===== src/rtl/multicycle_control_unit.sv =====
// -----------------------------------------------------------------------------
// multicycle_control_unit
//
// Multi-cycle control FSM sitting in front of the 16x18-bit register file.
// It accepts one 18-bit instruction per valid/ready handshake, decodes it and
// steps it through FETCH -> DECODE -> EXECUTE -> (MEM) -> (WRITEBACK). While
// it does so it drives the register-file addresses and write enable, plus the
// ALU and data-memory controls.
//
// Instruction word: {op[17:14], rd[13:10], rs1[9:6], rs2[5:2] | imm[5:0]}
//   op 0000-0111 R-type ALU   op 1000-1011 I-type ALU   op 1100 LD
//   op 1101 ST                op 1110 BR                op 1111 HALT
//
// All outputs are registered. Each output register is loaded from the value
// that matches the state being entered, so the outputs line up with the
// state register cycle for cycle.
//
// Ports:
//   clk, rst_n                      clock, asynchronous active-low reset
//   instr_valid / instr_ready       instruction handshake (ready only in FETCH)
//   instruction[17:0]               instruction word
//   read_register_1/2[3:0]          register-file read addresses
//   write_register[3:0], reg_write  register-file write address / enable
//   alu_op[3:0], alu_src_imm, imm   ALU controls and immediate field
//   mem_req, mem_we, mem_ready      data-memory handshake
//   halted, fault                   sticky terminal states (left only by reset)
//   retired_count[15:0]             retired instructions (only when the
//                                   RETIRE_COUNT_EN macro is defined)
//
// Optional feature: `define RETIRE_COUNT_EN adds the retired_count output.
// -----------------------------------------------------------------------------
module multicycle_control_unit #(
  parameter int DATA_W      = 18,
  parameter int REG_ADDR_W  = 4,
  parameter int MEM_TIMEOUT = 15
) (
  input  logic                  clk,
  input  logic                  rst_n,
  input  logic                  instr_valid,
  output logic                  instr_ready,
  input  logic [DATA_W-1:0]     instruction,
  output logic [REG_ADDR_W-1:0] read_register_1,
  output logic [REG_ADDR_W-1:0] read_register_2,
  output logic [REG_ADDR_W-1:0] write_register,
  output logic                  reg_write,
  output logic [3:0]            alu_op,
  output logic                  alu_src_imm,
  output logic [5:0]            imm,
  output logic                  mem_req,
  output logic                  mem_we,
  input  logic                  mem_ready,
  output logic                  halted,
`ifdef RETIRE_COUNT_EN
  output logic [15:0]           retired_count,
`endif
  output logic                  fault
);

  localparam int CNT_W = 8;
  localparam logic [CNT_W-1:0] TMO_LAST = CNT_W'(MEM_TIMEOUT - 1);

  typedef enum logic [2:0] {
    ST_FETCH,
    ST_DECODE,
    ST_EXECUTE,
    ST_MEM,
    ST_WRITEBACK,
    ST_HALT,
    ST_FAULT
  } state_e;

  // ---------------------------------------------------------------------------
  // Opcode class helpers
  // ---------------------------------------------------------------------------
  function automatic logic is_rtype(input logic [3:0] op);
    return op[3] == 1'b0;
  endfunction

  function automatic logic is_itype(input logic [3:0] op);
    return op[3:2] == 2'b10;
  endfunction

  function automatic logic is_ld(input logic [3:0] op);
    return op == 4'b1100;
  endfunction

  function automatic logic is_st(input logic [3:0] op);
    return op == 4'b1101;
  endfunction

  function automatic logic is_br(input logic [3:0] op);
    return op == 4'b1110;
  endfunction

  function automatic logic is_halt(input logic [3:0] op);
    return op == 4'b1111;
  endfunction

  // ---------------------------------------------------------------------------
  // State, instruction register and memory-timeout counter
  // ---------------------------------------------------------------------------
  state_e                  state_q, state_d;
  logic [DATA_W-1:0]       ir_q, ir_d;
  logic [CNT_W-1:0]        tmo_cnt_q, tmo_cnt_d;

  // Registered outputs
  logic                    instr_ready_q, instr_ready_d;
  logic [REG_ADDR_W-1:0]   read_register_1_q, read_register_1_d;
  logic [REG_ADDR_W-1:0]   read_register_2_q, read_register_2_d;
  logic [REG_ADDR_W-1:0]   write_register_q, write_register_d;
  logic                    reg_write_q, reg_write_d;
  logic [3:0]              alu_op_q, alu_op_d;
  logic                    alu_src_imm_q, alu_src_imm_d;
  logic [5:0]              imm_q, imm_d;
  logic                    mem_req_q, mem_req_d;
  logic                    mem_we_q, mem_we_d;
  logic                    halted_q, halted_d;
  logic                    fault_q, fault_d;

  logic [3:0]              op_q;
  logic [3:0]              op_d;
  logic [REG_ADDR_W-1:0]   rd_d, rs1_d, rs2_d;

  assign op_q  = ir_q[17:14];
  assign op_d  = ir_d[17:14];
  assign rd_d  = ir_d[13:10];
  assign rs1_d = ir_d[9:6];
  assign rs2_d = ir_d[5:2];

  // ---------------------------------------------------------------------------
  // Next-state logic
  // ---------------------------------------------------------------------------
  always_comb begin
    // NOTE: every variable gets a default first so no path can leave it
    // unassigned; otherwise synthesis infers a latch.
    state_d   = state_q;
    ir_d      = ir_q;
    tmo_cnt_d = tmo_cnt_q;

    unique case (state_q)
      ST_FETCH: begin
        // instr_ready_q is only ever high in FETCH, so this is the handshake.
        if (instr_valid && instr_ready_q) begin
          ir_d    = instruction;
          state_d = ST_DECODE;
        end
      end
      ST_DECODE: begin
        state_d = is_halt(op_q) ? ST_HALT : ST_EXECUTE;
      end
      ST_EXECUTE: begin
        if (is_ld(op_q) || is_st(op_q)) begin
          state_d = ST_MEM;
        end else if (is_br(op_q)) begin
          state_d = ST_FETCH;
        end else begin
          state_d = ST_WRITEBACK;
        end
      end
      ST_MEM: begin
        // A mem_ready on the same edge the timeout would fire takes priority.
        if (mem_ready) begin
          tmo_cnt_d = '0;
          state_d   = is_ld(op_q) ? ST_WRITEBACK : ST_FETCH;
        end else if (tmo_cnt_q == TMO_LAST) begin
          tmo_cnt_d = '0;
          state_d   = ST_FAULT;
        end else begin
          tmo_cnt_d = tmo_cnt_q + CNT_W'(1);
        end
      end
      ST_WRITEBACK: begin
        state_d = ST_FETCH;
      end
      ST_HALT:  state_d = ST_HALT;
      ST_FAULT: state_d = ST_FAULT;
      default:  state_d = ST_FETCH;
    endcase
  end

  // ---------------------------------------------------------------------------
  // Output decode: computed for the state being entered, from the instruction
  // that will be held in IR, so the registered outputs track the state.
  // ---------------------------------------------------------------------------
  always_comb begin
    instr_ready_d     = 1'b0;
    read_register_1_d = '0;
    read_register_2_d = '0;
    write_register_d  = '0;
    reg_write_d       = 1'b0;
    alu_op_d          = '0;
    alu_src_imm_d     = 1'b0;
    imm_d             = '0;
    mem_req_d         = 1'b0;
    mem_we_d          = 1'b0;
    halted_d          = 1'b0;
    fault_d           = 1'b0;

    unique case (state_d)
      ST_FETCH: begin
        instr_ready_d = 1'b1;
      end
      ST_DECODE, ST_EXECUTE, ST_MEM, ST_WRITEBACK: begin
        read_register_1_d = rs1_d;
        // Port 2 carries the store data register for ST.
        if (is_rtype(op_d)) begin
          read_register_2_d = rs2_d;
        end else if (is_st(op_d)) begin
          read_register_2_d = rd_d;
        end
        // Memory, branch and halt opcodes all use the ALU as an adder.
        alu_op_d      = (op_d[3:2] != 2'b11) ? op_d : 4'b0000;
        alu_src_imm_d = is_itype(op_d) || is_ld(op_d) || is_st(op_d);
        imm_d         = ir_d[5:0];
        if (state_d == ST_MEM) begin
          mem_req_d = 1'b1;
          mem_we_d  = is_st(op_d);
        end
        if (state_d == ST_WRITEBACK) begin
          write_register_d = rd_d;
          reg_write_d      = 1'b1;
        end
      end
      ST_HALT:  halted_d = 1'b1;
      ST_FAULT: fault_d  = 1'b1;
      default: ;
    endcase
  end

`ifdef RETIRE_COUNT_EN
  // ---------------------------------------------------------------------------
  // Retirement counter: one count per instruction that completes normally.
  // ---------------------------------------------------------------------------
  logic [15:0] retired_count_q, retired_count_d;
  logic        retire;

  always_comb begin
    retire = (state_q == ST_WRITEBACK)
          || (state_q == ST_EXECUTE && is_br(op_q))
          || (state_q == ST_MEM && is_st(op_q) && mem_ready)
          || (state_q == ST_DECODE && is_halt(op_q));
    // Natural 16-bit wrap from 0xFFFF to 0x0000.
    retired_count_d = retired_count_q + {15'b0, retire};
  end

  always_ff @(posedge clk or negedge rst_n) begin
    if (!rst_n) begin
      retired_count_q <= '0;
    end else begin
      retired_count_q <= retired_count_d;
    end
  end

  assign retired_count = retired_count_q;
`endif

  // ---------------------------------------------------------------------------
  // Single register block for state, IR, counter and all outputs
  // ---------------------------------------------------------------------------
  always_ff @(posedge clk or negedge rst_n) begin
    // NOTE: sequential state uses non-blocking assignments so every flop
    // samples its _d value from before the edge, independent of statement order.
    if (!rst_n) begin
      // NOTE: the asynchronous reset forces every output low at once, which is
      // what guarantees no partial reg_write once rst_n falls mid-instruction.
      state_q           <= ST_FETCH;
      ir_q              <= '0;
      tmo_cnt_q         <= '0;
      instr_ready_q     <= 1'b0;
      read_register_1_q <= '0;
      read_register_2_q <= '0;
      write_register_q  <= '0;
      reg_write_q       <= 1'b0;
      alu_op_q          <= '0;
      alu_src_imm_q     <= 1'b0;
      imm_q             <= '0;
      mem_req_q         <= 1'b0;
      mem_we_q          <= 1'b0;
      halted_q          <= 1'b0;
      fault_q           <= 1'b0;
    end else begin
      state_q           <= state_d;
      ir_q              <= ir_d;
      tmo_cnt_q         <= tmo_cnt_d;
      instr_ready_q     <= instr_ready_d;
      read_register_1_q <= read_register_1_d;
      read_register_2_q <= read_register_2_d;
      write_register_q  <= write_register_d;
      reg_write_q       <= reg_write_d;
      alu_op_q          <= alu_op_d;
      alu_src_imm_q     <= alu_src_imm_d;
      imm_q             <= imm_d;
      mem_req_q         <= mem_req_d;
      mem_we_q          <= mem_we_d;
      halted_q          <= halted_d;
      fault_q           <= fault_d;
    end
  end

  assign instr_ready     = instr_ready_q;
  assign read_register_1 = read_register_1_q;
  assign read_register_2 = read_register_2_q;
  assign write_register  = write_register_q;
  assign reg_write       = reg_write_q;
  assign alu_op          = alu_op_q;
  assign alu_src_imm     = alu_src_imm_q;
  assign imm             = imm_q;
  assign mem_req         = mem_req_q;
  assign mem_we          = mem_we_q;
  assign halted          = halted_q;
  assign fault           = fault_q;

endmodule

===== config.mk =====
export PLATFORM = ihp-sg13g2
export DESIGN_NAME = multicycle_control_unit
export DESIGN_NICKNAME = d
export VERILOG_FILES = /design/src/rtl/multicycle_control_unit.sv
export SDC_FILE = /design/constraint.sdc
export NUM_CORES = 1
export LEC_CHECK = 0
export BUFFER_PORTS_ARGS = -buffer_cell sg13g2_buf_1
export CAP_MARGIN = 20
export CORE_MARGIN = 24
export CORE_UTILIZATION = 50
export DETAILED_ROUTE_END_ITERATION = 6
export GPL_ROUTABILITY_DRIVEN = 1
export HOLD_SLACK_MARGIN = 0.03
export PLACE_DENSITY = 0.78
export SLEW_MARGIN = 5
export SYNTH_ARGS = -nofsm -noshare
export SYNTH_HDL_FRONTEND = slang
export SYNTH_SLANG_ARGS = --single-unit

===== constraint.sdc =====
create_clock -name clk -period 1.3 [get_ports clk]
set_clock_uncertainty 0.05 [all_clocks]
set_input_delay 0.26 -clock clk [delete_from_list [all_inputs] [get_ports clk]]
set_output_delay 0.26 -clock clk [all_outputs]
set_load 0.03 [all_outputs]

==> results of run 1 <==
[synth_stat cells, drive strengths merged]
library cell / instances / share of area (%)
nand3b: 4 / 1.1
nand2b: 4 / 0.77
a21o: 3 / 0.81
or2: 1 / 0.23
xnor2: 1 / 0.31
nor2b: 19 / 3.7
nand4: 2 / 0.46
or4: 1 / 0.31
buf: 10 / 2.8
a22oi: 5 / 1.2
and4: 1 / 0.31
o21ai: 13 / 2.5
a21oi: 31 / 6.0
nor4: 3 / 1.2
or3: 1 / 0.27
nor2: 4 / 0.62
nor3: 10 / 2.1
and2: 12 / 2.3
inv: 22 / 2.6
nand2: 13 / 2.0
nand3: 4 / 0.77
mux2: 11 / 4.3
a221oi: 9 / 2.8
dfrbpq: 58 / 61
[kinds of logic (layout without fill, tap and decap cells)]
family	after synthesis	after routing
buf+inv	32	158
compound gates	61	61
flops	58	58
simple gates	79	79
xor+xnor	1	1
mux	11	11
[worst paths after layout]
check	from	to	slack, ps	cells after the start
min reg2reg	ir_q[11]	ir_q[11]	280	1
max in group asynchronous	rst_n	tmo_cnt_q[0]	670	3
max reg2reg	ir_q[16]	read_register_2[0]	60	6
min in group asynchronous	rst_n	imm[0]	190	1
min	instruction[1]	imm[1]	90	3
max	ir_q[16]	read_register_2[0]	60	6
[metal layers]
layer | wire length [um] | global-route usage [%] | part of all wire (%) | vias up
Metal1 | - | - | - | 1140
Metal2 | 4780 | 15.1 | 53 | 953
Metal3 | 3870 | 9.54 | 42 | 61
Metal4 | 461 | 0.644 | 5.1 | 0
Metal5 | 0 | 0 | 0 | -
[power by group]
| part | internal, mW | switching, mW |
|---|---|---|
| logic | 1.10 | 1.29 |
| clock network | 0.939 | 0.502 |
| registers | 3.40 | 0.211 |
| total | 5.44 | 2.01 |
[state kept, by name, indices dropped and copies added, names as in the netlist]
signal           count
alu_op               4
alu_src_imm          1
fault                1
halted               1
imm                  6
instr_ready          1
ir_q                18
mem_req              1
mem_we               1
read_register_1      4
read_register_2      4
reg_write            1
state_q              3
tmo_cnt_q            8
write_register       4
[per-stage QoR]
step	total power, mW	worst slack, ps	hold WS [ps]	utilization, %
2_1_floorplan	5.07	10.1	241	-
3_3_place_gp	5.79	-70.4	276	62.2
3_5_place_dp	5.86	-71.9	271	62.2
4_1_cts	7.44	-10.3	74.2	68.1
5_1_grt	7.85	-41.1	76.5	68.6
6_report	7.45	59.0	87.5	68.6
[timing repair]
action,4_1_cts,5_1_grt
hold buffers,0,0
pin swaps,6,7
resized for setup,5,14
setup endpoints to repair,12,32
setup buffers,6,1
[layout make-up]
type	count	area share [%]
inverters	22	1.99
clock buffers	17	6.53
clock inverters	6	0.544
repair buffers	113	16.2
multi-input cells	152	27.2
flip-flops and latches	58	47.5
[worst max-delay path, cell delays in order (launching register included)]
cell and delay, ps:
dfrbpq_2 210, nand3b_1 110, or4_1 170, a221oi_1 190
nand2_1 80, buf_4 110, a221oi_1 170
==> impl_results.md, run 1 <==
- CTS tree: built
- Startpoint types: flip-flop
- Syn. warnings: 1
- I/O pin total: 51
- Clock Path Buffers: 2
- Simple-gate share of the synthesized area: 16.1%
- Critical Path Fanout Max: 8
- Final period utilization: 95.5%
- Design Area, Final: 6000 um2
- Lkg Pwr: 215 nW
- Total global-route track usage: 6.15%
- Die W: 145 um
- Commonest non-fill, non-tap cells in the layout: 95 x buf_1, 52 x dfrbpq_1, 29 x a21oi_1
- Placement row count: 24
- Max VDD drop: 0.00739 V
- DR vias: 2154
- Fraction of the mapped netlist area in compound gates: 13.3%
- Clock-pin slew of the registers on the worst-case setup and hold paths: 30 ps
- Mapped cell area: 4680 um2
- TritonCTS buffer count: 17
- Xor/xnor share of the synthesized area: 0.310%
- Worst-skew pair later-pin latency: 330 ps
- TritonCTS sink count: 58
- CTS Root Cell: buf_4
- ANT nets after route: 0
- Vias in the first global route: 2311
- First-pass GRT wire length: 14400 um
- Cell Pwr Density: 1240 nW/um2
- Diode count: 0
- CP endpoint kind: flip-flop
- Overflow after GRT: 0
- Setup tns final: 0 ps
- Arr. time, crit path: 1370 ps
- Placed cell count: 339
- Initial DRC count: 144
- Core ar.: 8750 um2
- Critical path required time: 1430 ps
- Failing checks: max-fanout violations
- # fillers: 403
- Post-DP HPWL: 7090 um
- Post-Synthesis Net Count: 264
- Max Fclk: 0.806 GHz
- Post-synthesis cell count: 242
- Die area: 21000 um2
- RSZ-0062 raised after global routing: true
- Remaining DRCs: 0
- Yosys reg bits: 58
- Most common cell after layout, fill and taps aside: buf_1
- Placed inst area: 5440 um2
- Synth Area per Inst: 19.4 um2
- H-tree depth: 4
- Final nets: 386
- Port Buf Inserts: 50
- Mux contribution to synthesized area: 4.26%
- Number of tapcells: 0
- Initial antenna violation count: 0
- Hold Vio Cnt, Final: 0
- TritonRoute pass-1 iters: 4
- Finished Layout Cells: 368
- HP Class: primary input to flip-flop
- Routed WL: 9110 um
- Gpl congestion: 0.503
- WL/cell: 24.8 um
- Initial Util: 53.5%
- Slew @ Worst Pin: 299 ps
- Pin count of the biggest net entering global routing: 17
- Largest family of logic cells by synthesized area: simple AND/OR/NAND/NOR gates
- # setup viols final: 0
- Die Ht: 145 um
- P&R area growth vs syn: 28.2%
- Post-synth cell types: 28
- Crit path kind: flip-flop to flip-flop
- Slew Limit Fails: 0
- Share of post-route cells with drive strength above 1: 14.7%
- Status: complete, but fails checks
- Post-layout min period: 1240 ps
- Relative slew slack: 88.1%
- Max-fanout violation count: 1
- Max-cap violations: 0
- Reg area: 2850 um2
- Sequential element share of the synthesized area: 60.7%
- DR vias/cell: 5.85
- Multi-input combinational cell area: 1630 um2
Note: power is estimated with default switching activity, not from simulation.
==> run 2: changes to the inputs <==
--- a/config.mk
+++ b/config.mk
@@ -12,7 +12,7 @@
 export DETAILED_ROUTE_END_ITERATION = 6
 export GPL_ROUTABILITY_DRIVEN = 1
 export HOLD_SLACK_MARGIN = 0.03
-export PLACE_DENSITY = 0.78
+export PLACE_DENSITY = 0.75
 export SLEW_MARGIN = 5
 export SYNTH_ARGS = -nofsm -noshare
 export SYNTH_HDL_FRONTEND = slang
==> constraint.sdc (replaced) <==
create_clock -name clk -period 1.2 [get_ports clk]
set_clock_uncertainty 0.05 [all_clocks]
set_input_delay 0.24 -clock clk [delete_from_list [all_inputs] [get_ports clk]]
set_output_delay 0.24 -clock clk [all_outputs]
set_load 0.03 [all_outputs]
==> impl_results.md, run 2 (synthesis gave the netlist of run 1 again) <==
- Status: complete, but fails checks
- Failing checks: max-fanout violations, negative setup slack
- TritonRoute pass-1 iters: 4
- Most flops, register: ir_q
- RSZ-0062 raised after global routing: true
- Placed cell count: 346
- R2R Path Start: ir_q[15]
- Relative slew slack: 87.5%
- Crit path top cell by count: a221oi_1
- Max-fanout violation count: 1
- Number of tapcells: 0
- Die area: 21000 um2
- Share of post-route cells with drive strength above 1: 15.9%
- Top Family by Delay on Critical Path: simple AND/OR/NAND/NOR gates
- Pin count of the biggest net entering global routing: 17
- TritonCTS buffer count: 17
- DR vias/cell: 5.75
- Slew Limit Fails: 0
- R2R Path End: read_register_2[3]
- Initial Util: 53.5%
- Worst path max stage delay: 210 ps
- P&R area growth vs syn: 31.5%
- Total global-route track usage: 6.36%
- Cell Chain, Critical Path: nand3b_1 -> or4_1 -> a221oi_1 -> nand2_2 -> buf_8 -> a221oi_1
- Hold Path Depth: 3
- Grt Metal4 use: 0.0429%
- Critical Path Fanout Max: 8
- Final hold slack: 63.1 ps
- R2R depth: 6
- R2R Setup Slk: -50 ps
- Finished Layout Cells: 383
- Initial DRC count: 193
- Die W: 145 um
- Final period utilization: 104%
- Worst-skew pair later-pin latency: 330 ps
- Gr busiest metal: Metal2
- Crit path kind: flip-flop to flip-flop
- Max FFs per register: 18
- Max VDD drop: 0.00657 V
- Die Ht: 145 um
- Diode count: 0
- Vias in the first global route: 2298
- First-pass GRT wire length: 14800 um
- H-tree depth: 4
- CTS tree: built
- Clock Path Buffers: 2
- Routed WL: 9450 um
- # fillers: 380
- Max Fclk: 0.799 GHz
- Metal2 GRT Util: 17.1%
- # setup viols final: 22
- Post-DP HPWL: 7180 um
- Startpoint types: flip-flop
- Final nets: 392
- Hold Vio Cnt, Final: 0
- Placement row count: 24
- Arr. time, crit path: 1390 ps
- Most common cell after layout, fill and taps aside: buf_1
- Clock-pin slew of the registers on the worst-case setup and hold paths: 30 ps
- Critical path required time: 1330 ps
- Post-layout min period: 1250 ps
- Slowest CP cell: a221oi_1
- TritonCTS sink count: 58
- Final design utilization: 70.4%
- Slew @ Worst Pin: 312 ps
- Hold Path Sink: ir_q[8]
- Remaining DRCs: 0
- Core ar.: 8750 um2
- Final worst slack: -50.8 ps
- I/O pin total: 51
- Port Buf Inserts: 50
- Buffers & Inverters on Critical Path: 1
- Lkg Pwr: 210 nW
- Cell Pwr Density: 1350 nW/um2
- Min-delay src: instruction[8]
- WL/cell: 24.7 um
- ANT nets after route: 0
- GRT Metal3 Usage: 9.25%
- Commonest non-fill, non-tap cells in the layout: 103 x buf_1, 54 x dfrbpq_1, 27 x inv_1
- Overflow after GRT: 0
- CP endpoint kind: flip-flop
- Max-cap violations: 0
- Initial antenna violation count: 0
- DR vias: 2204
- CTS Root Cell: buf_4
- HP Class: primary input to flip-flop
- Setup tns final: -504 ps
- Gpl congestion: 0.520
- Power consumption: 8.32 mW
==> run 2: worst max-delay path by stage <==
stage / start / endpoint / slack, ps / cells past startpoint
after global placement: mem_ready / read_register_1[1] / -130 / 7
after global routing: ir_q[15] / read_register_2[1] / -130 / 6
final: ir_q[15] / read_register_2[3] / -50 / 6
after detailed placement: mem_ready / imm[1] / -170 / 7
after floorplan: tmo_cnt_q[4] / alu_op[0] / -60 / 6
after CTS: ir_q[15] / read_register_2[3] / -30 / 6
==> run 2: power by group <==
| group | switching (mW) | internal, mW | total (mW) |
|---|---|---|---|
| combinational | 1.50 | 1.25 | 2.75 |
| sequential | 0.213 | 3.68 | 3.89 |
| clock | 0.578 | 1.10 | 1.68 |
| total | 2.29 | 6.03 | 8.32 |
==> run 2: layer usage <==
layer   share of wire (%)  routed length, um
Metal3                 40               3740
Metal5                  0                  0
Metal2                 58               5460
Metal4                2.7                253
==> run 2: per-stage QoR <==
stage / setup slack [ps] / cell area, um2
global placement: -129 / 5500
floorplan: -55.3 / 4710
detailed placement: -165 / 5500
CTS: -34.5 / 6060
global route: -129 / 6160
finish: -50.8 / 6160
==> run 2: what timing repair did <==
action                                  4_1_cts  5_1_grt
pin swaps                                     4        3
setup buffers                                 3        2
hold buffers                                  0        0
endpoints found under the setup margin       24       35
gates resized for setup                      11       16
==> run 2: worst reg2reg max path: stages (launching register included) <==
cell	delay, ps
dfrbpq_1	180
nand3b_1	130
or4_1	180
a221oi_1	210
nand2_2	100
buf_8	100
a221oi_1	160
==> run 2: layout make-up <==
type                       count  area, um2  share of cell area (%)
multi-input combinational    152       1650                    26.7
sequential                    58       2850                    46.2
clock buffer                  26        457                    7.42
clock inverter                 6       32.7                   0.530
inverter                      22        122                    1.97
timing repair buffer         119       1060                    17.1
==> run 3: changes to the inputs <==
--- a/config.mk
+++ b/config.mk
@@ -7,12 +7,14 @@
 export LEC_CHECK = 0
 export BUFFER_PORTS_ARGS = -buffer_cell sg13g2_buf_1
 export CAP_MARGIN = 20
+export CELL_PAD_IN_SITES_DETAIL_PLACEMENT = 0
+export CELL_PAD_IN_SITES_GLOBAL_PLACEMENT = 1
 export CORE_MARGIN = 24
-export CORE_UTILIZATION = 50
+export CORE_UTILIZATION = 48
 export DETAILED_ROUTE_END_ITERATION = 6
 export GPL_ROUTABILITY_DRIVEN = 1
 export HOLD_SLACK_MARGIN = 0.03
-export PLACE_DENSITY = 0.75
+export PLACE_DENSITY_LB_ADDON = 0.1
 export SLEW_MARGIN = 5
 export SYNTH_ARGS = -nofsm -noshare
 export SYNTH_HDL_FRONTEND = slang
==> constraint.sdc (replaced) <==
create_clock -name clk -period 1.5 [get_ports clk]
set_clock_uncertainty 0.05 [all_clocks]
set_input_delay 0.3 -clock clk [delete_from_list [all_inputs] [get_ports clk]]
set_output_delay 0.3 -clock clk [all_outputs]
set_load 0.03 [all_outputs]
==> impl_results.md, run 3 (synthesis gave the netlist of run 1 again) <==
- Status: complete, but fails checks
- Failing checks: max-fanout violations
- ANT nets after route: 0
- Most flops, register: ir_q
- Most common cell after layout, fill and taps aside: buf_1
- H-tree depth: 4
- # setup viols final: 0
- HP Class: primary input to flip-flop
- CTS Root Cell: buf_4
- Critical Path Fanout Max: 8
- Remaining DRCs: 0
- Number of tapcells: 0
- Max FFs per register: 18
- Post-layout min period: 1350 ps
- Overflow after GRT: 0
- Gpl congestion: 0.517
- Hold_buf cts: 0
- DR vias: 2045
- Placement row count: 25
- CP endpoint kind: flip-flop
- WL/cell: 25.3 um
- # fillers: 506
- Initial antenna violation count: 0
- I/O pin total: 51
- Final nets: 364
- Clock Path Buffers: 2
- Initial Util: 50.4%
- Relative slew slack: 87.5%
- Post-DP HPWL: 6850 um
- Commonest non-fill, non-tap cells in the layout: 83 x buf_1, 58 x dfrbpq_1, 31 x a21oi_1
- Die W: 147 um
- Slew Limit Fails: 0
- Hold Vio Cnt, Final: 0
- Slew @ Worst Pin: 314 ps
- Clock-pin slew of the registers on the worst-case setup and hold paths: 30 ps
- Startpoint types: flip-flop
- P&R area growth vs syn: 21.5%
- Diode count: 0
- Die Ht: 147 um
- Die area: 21500 um2
- Final design utilization: 61.2%
- Critical path required time: 1650 ps
- Crit path kind: flip-flop to flip-flop
- Multi-input combinational cell area: 1590 um2
- Setup tns final: 0 ps
- Final period utilization: 90.3%
- Max Fclk: 0.738 GHz
- Cell Pwr Density: 1090 nW/um2
- DR vias/cell: 5.91
- TritonCTS buffer count: 17
- Vias in the first global route: 2218
- TritonCTS sink count: 58
- TritonRoute pass-1 iters: 4
- Pin count of the biggest net entering global routing: 17
- Core ar.: 9300 um2
- Worst-skew pair later-pin latency: 320 ps
- Port Buf Inserts: 50
- Reg area: 2840 um2
- Place WS: 60.8 ps
- CTS tree: built
- Max VDD drop: 0.0120 V
- Total global-route track usage: 5.90%
- RSZ-0062 raised after global routing: false
- Max-fanout violation count: 1
- Final hold slack: 130 ps
- Lkg Pwr: 254 nW
- Max-cap violations: 0
- Initial DRC count: 120
- Power consumption: 6.19 mW
- Arr. time, crit path: 1500 ps
- First-pass GRT wire length: 14100 um
- Share of post-route cells with drive strength above 1: 8.38%
- Routed WL: 8740 um
- Final worst slack: 145 ps
[run 3: changes by cell type in the layout (fill, tap and decap cells not counted), sizes merged]
cell / change
buf: -37
[run 3: metrics by stage]
stage	area (um2)	cells
2_1_floorplan	4680	242
3_3_place_gp	5260	322
6_report	5690	346
4_1_cts	5680	345
5_1_grt	5690	346
3_5_place_dp	5260	322
[run 3: final timing paths]
path,to,cells past startpoint,start,slack [ps]
min in group asynchronous,state_q[0],1,rst_n,260
max in group asynchronous,ir_q[5],3,rst_n,800
hold reg to reg,tmo_cnt_q[4],1,tmo_cnt_q[4],280
hold / removal,ir_q[1],3,instruction[1],130
setup / recovery,read_register_1[1],7,ir_q[16],150
setup reg to reg,read_register_1[1],7,ir_q[16],150
[run 3: routing by layer]
| metal | routed length [um] | track usage [%] | part of all wire [%] | vias to the layer above |
|---|---|---|---|---|
| Metal1 | - | - | - | 1089 |
| Metal2 | 4320 | 13.3 | 49 | 923 |
| Metal3 | 4280 | 10.5 | 49 | 33 |
| Metal4 | 139 | 0 | 1.6 | 0 |
| Metal5 | 0 | 0 | 0 | - |
[run 3: repair_timing]
action	CTS	global route
setup buffers	0	1
setup endpoints to repair	0	6
gates resized for setup	0	1
[run 3: critical path, stage by stage, from the launching register on]
cell	delay (ps)
dfrbpq_1	230
nand3b_1	120
or4_1	170
a221oi_1	190
nand2_1	120
buf_1	100
buf_1	140
a21oi_1	100
[run 3: layout make-up]
| class | instances | area share [%] |
|---|---|---|
| Clock inverter | 6 | 0.574 |
| Timing Repair Buffer | 91 | 12.6 |
| Clock buffer | 17 | 6.89 |
| Sequential cell | 58 | 49.9 |
| Inverter | 22 | 2.10 |
| Multi-Input combinational cell | 152 | 28.0 |
[run 3: where the power goes]
group | total (mW) | internal (mW) | switching (mW)
registers | 3.13 | 2.93 | 0.199
logic | 1.81 | 0.767 | 1.04
clock network | 1.25 | 0.812 | 0.434
